===== src/rtl/cpu_multi_if.sv =====
// Unified instruction/data memory bus for cpu_multi.
// req is registered by the core; an access completes in the cycle where req && ready.
interface cpu_multi_if;
  logic        mem_req;
  logic        mem_we;
  logic [31:0] mem_addr;
  logic [31:0] mem_wdata;
  logic [31:0] mem_rdata;
  logic        mem_ready;

  modport master (output mem_req, mem_we, mem_addr, mem_wdata, input mem_rdata, mem_ready);
  modport slave  (input mem_req, mem_we, mem_addr, mem_wdata, output mem_rdata, mem_ready);
endinterface


===== src/rtl/cpu_multi.sv =====
// Multi-cycle MIPS-subset core with a shared ALU and one unified memory port.
// Optional build macro CPU_MULTI_TRACE_EN adds retire/retire_pc trace outputs.
module cpu_multi #(
  parameter logic [31:0] RESET_PC       = 32'h0000_0000,
  parameter bit          WORD_ADDR_ONLY = 1'b1
) (
  input  logic        clk,
  input  logic        rst,
  cpu_multi_if.master mem,
  output logic        halted,
  output logic [31:0] pc_dbg,
  output logic [3:0]  state_dbg
`ifdef CPU_MULTI_TRACE_EN
  ,
  output logic        retire,
  output logic [31:0] retire_pc
`endif
);
  typedef enum logic [3:0] {
    S_FETCH, S_DECODE, S_EXEC_R, S_WB_R, S_EXEC_I, S_WB_I, S_MEMADDR,
    S_MEM_RD, S_WB_MEM, S_MEM_WR, S_BRANCH, S_JUMP, S_HALT
  } state_t;

  localparam logic [5:0] OP_RTYPE = 6'h00, OP_J  = 6'h02, OP_BEQ = 6'h04;
  localparam logic [5:0] OP_ADDI  = 6'h08, OP_LW = 6'h23, OP_SW  = 6'h2B;
  localparam logic [5:0] FN_ADD = 6'h20, FN_SUB = 6'h22, FN_AND = 6'h24;
  localparam logic [5:0] FN_OR  = 6'h25, FN_SLT = 6'h2A;

  state_t      state, dec_next;
  logic [31:0] pc, ir, mdr, a, b, alu_out;
  logic [31:0] regs [32];

  logic [5:0]  opcode, funct;
  logic [4:0]  rs, rt, rd;
  logic [31:0] imm_sext, ea, alu_r, branch_pc, jump_pc;
  logic        funct_ok, misaligned;
  logic        unused_shamt;

  assign opcode       = ir[31:26];
  assign rs           = ir[25:21];
  assign rt           = ir[20:16];
  assign rd           = ir[15:11];
  assign funct        = ir[5:0];
  assign unused_shamt = ^ir[10:6];
  assign imm_sext     = {{16{ir[15]}}, ir[15:0]};
  assign ea           = a + imm_sext;
  assign misaligned   = WORD_ADDR_ONLY && (ea[1:0] != 2'b00);
  assign branch_pc    = (a == b) ? alu_out : pc;
  assign jump_pc      = {pc[31:28], ir[25:0], 2'b00};

  assign pc_dbg    = pc;
  assign state_dbg = state;

  function automatic logic [31:0] bus_addr(input logic [31:0] x);
    return WORD_ADDR_ONLY ? {x[31:2], 2'b00} : x;
  endfunction

  always_comb begin
    funct_ok = 1'b1;
    alu_r    = '0;
    case (funct)
      FN_ADD:  alu_r = a + b;
      FN_SUB:  alu_r = a - b;
      FN_AND:  alu_r = a & b;
      FN_OR:   alu_r = a | b;
      FN_SLT:  alu_r = {31'b0, $signed(a) < $signed(b)};
      default: funct_ok = 1'b0;
    endcase
  end

  always_comb begin
    case (opcode)
      OP_RTYPE:     dec_next = funct_ok ? S_EXEC_R : S_HALT;
      OP_LW, OP_SW: dec_next = S_MEMADDR;
      OP_BEQ:       dec_next = S_BRANCH;
      OP_J:         dec_next = S_JUMP;
      OP_ADDI:      dec_next = S_EXEC_I;
      default:      dec_next = S_HALT;
    endcase
  end

  // Every transition back to FETCH raises the next fetch request itself, so the
  // registered req is already high in FETCH and zero-wait fetches take one cycle.
  always_ff @(posedge clk) begin
    if (rst) begin
      state         <= S_FETCH;
      pc            <= RESET_PC;
      ir            <= '0;
      mdr           <= '0;
      a             <= '0;
      b             <= '0;
      alu_out       <= '0;
      halted        <= 1'b0;
      mem.mem_req   <= 1'b0;
      mem.mem_we    <= 1'b0;
      mem.mem_addr  <= '0;
      mem.mem_wdata <= '0;
      for (int unsigned i = 0; i < 32; i++) regs[i[4:0]] <= '0;
    end else begin
      case (state)
        S_FETCH: begin
          if (!mem.mem_req) begin
            mem.mem_req  <= 1'b1;
            mem.mem_we   <= 1'b0;
            mem.mem_addr <= bus_addr(pc);
          end else if (mem.mem_ready) begin
            ir          <= mem.mem_rdata;
            pc          <= pc + 32'd4;
            mem.mem_req <= 1'b0;
            state       <= S_DECODE;
          end
        end
        S_DECODE: begin
          a       <= regs[rs];
          b       <= regs[rt];
          alu_out <= pc + {imm_sext[29:0], 2'b00};
          state   <= dec_next;
          if (dec_next == S_HALT) halted <= 1'b1;
        end
        S_EXEC_R: begin
          alu_out <= alu_r;
          state   <= S_WB_R;
        end
        S_EXEC_I: begin
          alu_out <= ea;
          state   <= S_WB_I;
        end
        S_WB_R, S_WB_I, S_WB_MEM: begin
          if (state == S_WB_R && rd != 5'd0) regs[rd] <= alu_out;
          if (state == S_WB_I && rt != 5'd0) regs[rt] <= alu_out;
          if (state == S_WB_MEM && rt != 5'd0) regs[rt] <= mdr;
          mem.mem_req  <= 1'b1;
          mem.mem_we   <= 1'b0;
          mem.mem_addr <= bus_addr(pc);
          state        <= S_FETCH;
        end
        S_MEMADDR: begin
          alu_out <= ea;
          if (misaligned) begin
            halted <= 1'b1;
            state  <= S_HALT;
          end else begin
            mem.mem_req  <= 1'b1;
            mem.mem_we   <= (opcode == OP_SW);
            mem.mem_addr <= bus_addr(ea);
            if (opcode == OP_SW) mem.mem_wdata <= b;
            state <= (opcode == OP_SW) ? S_MEM_WR : S_MEM_RD;
          end
        end
        S_MEM_RD: begin
          if (mem.mem_req && mem.mem_ready) begin
            mdr         <= mem.mem_rdata;
            mem.mem_req <= 1'b0;
            state       <= S_WB_MEM;
          end
        end
        S_MEM_WR: begin
          if (mem.mem_req && mem.mem_ready) begin
            mem.mem_we   <= 1'b0;
            mem.mem_addr <= bus_addr(pc);
            state        <= S_FETCH;
          end
        end
        S_BRANCH, S_JUMP: begin
          pc           <= (state == S_JUMP) ? jump_pc : branch_pc;
          mem.mem_req  <= 1'b1;
          mem.mem_we   <= 1'b0;
          mem.mem_addr <= bus_addr((state == S_JUMP) ? jump_pc : branch_pc);
          state        <= S_FETCH;
        end
        S_HALT: begin
          halted      <= 1'b1;
          mem.mem_req <= 1'b0;
        end
        default: begin
          halted      <= 1'b1;
          mem.mem_req <= 1'b0;
          state       <= S_HALT;
        end
      endcase
    end
  end

`ifdef CPU_MULTI_TRACE_EN
  logic [31:0] fetch_pc;

  always_ff @(posedge clk) begin
    if (rst) fetch_pc <= '0;
    else if (state == S_FETCH && mem.mem_req && mem.mem_ready) fetch_pc <= pc;
  end

  assign retire_pc = fetch_pc;
  assign retire    = (state == S_WB_R) || (state == S_WB_I) || (state == S_WB_MEM) ||
                     (state == S_BRANCH) || (state == S_JUMP) ||
                     (state == S_MEM_WR && mem.mem_req && mem.mem_ready);
`endif
endmodule


===== src/flat_wrapper.sv =====
// flat-port wrapper written by rule: the top's interface ports become plain ports
module cpu_multi_flat 
#(
  parameter logic [31:0] RESET_PC       = 32'h0000_0000,
  parameter bit          WORD_ADDR_ONLY = 1'b1
)
  (clk, rst, halted, pc_dbg, state_dbg, mem_mem_req, mem_mem_we, mem_mem_addr, mem_mem_wdata, mem_mem_rdata, mem_mem_ready);
  cpu_multi_if mem_i ();
  input  logic clk;
  input  logic rst;
  output logic halted;
  output logic [31:0] pc_dbg;
  output logic [3:0] state_dbg;
  output wire logic [$bits(mem_i.mem_req)-1:0] mem_mem_req;
  output wire logic [$bits(mem_i.mem_we)-1:0] mem_mem_we;
  output wire logic [$bits(mem_i.mem_addr)-1:0] mem_mem_addr;
  output wire logic [$bits(mem_i.mem_wdata)-1:0] mem_mem_wdata;
  input wire logic [$bits(mem_i.mem_rdata)-1:0] mem_mem_rdata;
  input wire logic [$bits(mem_i.mem_ready)-1:0] mem_mem_ready;
  assign mem_mem_req = mem_i.mem_req;
  assign mem_mem_we = mem_i.mem_we;
  assign mem_mem_addr = mem_i.mem_addr;
  assign mem_mem_wdata = mem_i.mem_wdata;
  assign mem_i.mem_rdata = mem_mem_rdata;
  assign mem_i.mem_ready = mem_mem_ready;
  cpu_multi #(.RESET_PC(RESET_PC), .WORD_ADDR_ONLY(WORD_ADDR_ONLY)) u_core (.clk(clk), .rst(rst), .mem(mem_i), .halted(halted), .pc_dbg(pc_dbg), .state_dbg(state_dbg));
endmodule

===== config.mk =====
export PLATFORM = ihp-sg13g2
export DESIGN_NAME = cpu_multi_flat
export DESIGN_NICKNAME = d
export VERILOG_FILES = /design/src/rtl/cpu_multi_if.sv /design/src/rtl/cpu_multi.sv /design/src/flat_wrapper.sv
export SDC_FILE = /design/constraint.sdc
export NUM_CORES = 2
export LEC_CHECK = 0
export BUFFER_PORTS_ARGS = -buffer_cell sg13g2_buf_2
export CAP_MARGIN = 20
export CORE_MARGIN = 24
export CORE_UTILIZATION = 30
export DETAILED_ROUTE_END_ITERATION = 10
export PLACE_DENSITY_LB_ADDON = 0.1
export SLEW_MARGIN = 20
export SYNTH_ARGS = -nofsm -noshare
export SYNTH_HDL_FRONTEND = slang
export SYNTH_SLANG_ARGS = --single-unit

===== constraint.sdc =====
create_clock -name clk -period 2.7 [get_ports clk]
set_input_delay 0.405 -clock clk [delete_from_list [all_inputs] [get_ports clk]]
set_output_delay 0.405 -clock clk [all_outputs]
set_load 0.01 [all_outputs]

==> out/summary.txt <==
Status -> finished with violations
Failing checks -> max-fanout violations
Row count -> 178
Clk buf depth -> 4
Largest net degree at the start of global routing -> 17
Worst-Margin Slew -> 0.887 ns
Synth Cell Area -> 137000 um2
Pwr/cell area -> 345 nW/um2
Final setup fails -> 0
CP cell instances -> buf_2, nor2b_1, nor3_1, nand3_1, nor4_1, nand3_1, or3_2, buf_4, buf_4, mux2_1, mux2_1, nand2_1, inv_1, o21ai_1, a221oi_1
Final global-route overflow total -> 0
Vias per std cell -> 6.74
Most common cell after layout, fill and taps aside -> o21ai_1
Clk sinks -> 1253
Die Y -> 724 um
Post-synthesis sequential area ratio -> 0.448
Routed WL -> 435000 um
DR WL Metal4 -> 14000 um
VDD IR-drop max -> 7.05 mV
CTS tree -> built
WL Metal2 -> 215000 um
Vias in the first global route -> 66800
Final HPWL DP -> 348000 um
Tap Count -> 0
Clock Skews -> 0.0153 ns
Area Growth Syn to Fin -> 20.2%
Fmax -> 374 MHz
Top-Level Pins -> 138
Max-slew violations -> 0
Worst hold path class -> in -> reg
DR vias -> 66200
Max-fanout violation count -> 1
Leakage -> 19000 nW
Dpl cell area -> 155000 um2
Setup slack after placement -> 0.0351 ns
Wire length of the first global-routing pass -> 603000 um
Yosys warnings -> 1
Fin nets -> 9842
GRT Util Overall -> 0.104
Root buffer cell -> buf_16
Min cycle time layout -> 2.67 ns
Yosys top cell by area -> dfrbpq_1
Fin. Hold Viols -> 0
Routed Antenna Nets -> 0
Clk slew on worst S/H paths -> 0.03 ns
CP required -> 2.94 ns
Layout cell share with drive strength beyond 1 -> 0.0926
Iteration-0 DRC Markers -> 3998
CP max stage cell -> or3_2
Htree depth -> 5
Starting Density -> 0.301
Max_cap viols -> 0
Top_reg_cell synth -> dfrbpq_1
Top sig layer -> Metal5
Core ar. -> 454000 um2
Worst skew pair latency -> 0.46 ns
Flops & latches, synth -> 1253
Crit. End Element -> register
# port buffers -> 135
Final worst setup slack -> 0.0290 ns
Startpoint types -> register
Distinct cells, synth -> 41
DR DRC count -> 0
CP top delay family -> simple AND/OR/NAND/NOR gates
Worst path arrival time -> 2.91 ns
Syn Area/Cell -> 17.7 um2
Slew Limit Headroom -> 0.646
Gpl congestion -> 0.519
Period utilization -> 0.989
Die Area -> 524000 um2
Routed len/inst -> 44.4 um
Crit-path max cell delay -> 0.32 ns
CP Class -> reg -> reg
Initial antenna violation count -> 12
Commonest non-fill, non-tap cells in the layout -> o21ai_1 (1322), tiehi (1253), dfrbpq_1 (1250)
Synth area leaders -> dfrbpq_1 (45%), mux4_1 (15%), o21ai_1 (8.8%)
CP max FO -> 7
Routed wl Metal3 -> 206000 um
Buf/Inv on CP -> 4
Share of the synthesized area in the top cell type -> 0.448
Syn Inst Count -> 7736
Router iterations before antenna repair -> 5
Post-Layout Inst Area -> 165000 um2
Die Wd -> 724 um
Total CTS buffers -> 206
[cell type report]
cell class | instances | area (um2)
Tie cell | 1255 | 9110
Sequential cell | 1253 | 61400
Clock buffer | 209 | 9480
Timing Repair Buffer | 1685 | 17700
Fill cell | 28800 | 290000
Multi-Input combinational cell | 5288 | 66300
Antenna cell | 2 | 10.9
Clock inverter | 2 | 12.7
Inverter | 118 | 642
[stage by stage]
stage	util	hold WS [ns]	power, mW	setup TNS, ns	cells
finish	0.362	0.152	56.7	0	9812
global placement	0.340	0.279	39.2	0	9563
detailed placement	0.340	0.281	39.2	0	9564
floorplan	-	0.276	34.9	0	8989
CTS	0.362	0.00233	56.7	0	9795
global route	0.362	0.00898	58.8	-0.0184	9810
[cell usage after synthesis, types with 2 or more instances]
master and number:
and4_1 10, or4_2 3, nor4_2 5, buf_4 32, buf_8 10, xnor2_1 96, inv_1 118, mux4_1 530
dfrbpq_1 1253, or2_1 26, mux2_1 253, nor4_1 21, nor3_1 146, a22oi_1 110, nor2_2 3, or3_1 15
nand2_2 2, nand3_1 1077, and3_1 20, nand4_1 24, a21oi_2 6, xor2_1 51, o21ai_1 1322, a21o_1 47
or4_1 8, and2_1 95, nand3b_1 5, nor3_2 4, buf_1 767, nor2b_2 2, nand2_1 501, nand2b_1 47
a21oi_1 381, nor2_1 333, a221oi_1 84, buf_2 266, nor2b_1 59
[per-layer routing]
layer / up-vias / global-route usage
Metal5: - / 0.000141
Metal3: 1566 / 0.180
Metal4: 37 / 0.00366
Metal2: 32000 / 0.237
Metal1: 32600 / -
[worst paths after layout]
path	from	end	slack (ns)	cells past startpoint
max	u_core.a[0]$_SDFFE_PP0P_	u_core.pc_dbg[3]$_SDFFE_PP0P_	0.03	15
min	mem_mem_rdata[16]	u_core.mdr[16]$_SDFFE_PP0P_	0.15	3
max reg2reg	u_core.a[0]$_SDFFE_PP0P_	u_core.pc_dbg[3]$_SDFFE_PP0P_	0.03	15
min reg2reg	u_core.halted$_SDFFE_PP0P_	u_core.halted$_SDFFE_PP0P_	0.29	2
[power breakdown]
part | total (mW) | internal, mW | switching (mW)
Combinational | 12.3 | 4.78 | 7.50
Sequential | 26.9 | 26.2 | 0.651
Clock | 17.6 | 11.3 | 6.29
Total | 56.7 | 42.3 | 14.4
[cell families (layout without fill, tap and decap cells)]
group | after synthesis | in the layout | share of synthesized area
DFF | 1253 | 1253 | 0.448
and+or+nand+nor | 2408 | 2408 | 0.152
buffers and inverters | 1193 | 2014 | 0.0681
muxes | 783 | 783 | 0.181
AOI/OAI and AO/OA | 1950 | 1950 | 0.135
other | 2 | 1257 | 0.000106
xor gates and xnor gates | 147 | 147 | 0.0156
[flip-flops by register name (all words and copies together), names as in the netlist, 4 cells and up]
register and flops:
u_core.a 32, u_core.ir 32, u_core.mdr 32, u_core.mem.mem_wdata 32, u_core.mem.mem_addr 30, u_core.state_dbg 4
u_core.pc_dbg 32, u_core.alu_out 32, u_core.b 32, u_core.regs 992
[repair_timing]
| item | 4_1_cts | 5_1_grt |
|---|---|---|
| gates resized for setup | 0 | 12 |
| setup endpoints to repair | 0 | 26 |
| setup buffers | 0 | 15 |
| hold buffers | 20 | 0 |
| hold endpoints to repair | 28 | 0 |
[worst reg2reg max path, stage delays in order, from the launching register on]
cell and delay (ns):
dfrbpq_2 0.24, buf_2 0.14, nor2b_1 0.09, nor3_1 0.12, nand3_1 0.11, nor4_1 0.20
nand3_1 0.18, or3_2 0.32, buf_4 0.15, buf_4 0.10, mux2_1 0.13, mux2_1 0.13
nand2_1 0.11, inv_1 0.06, o21ai_1 0.06, a221oi_1 0.32
(Power assumes the default switching activity.)
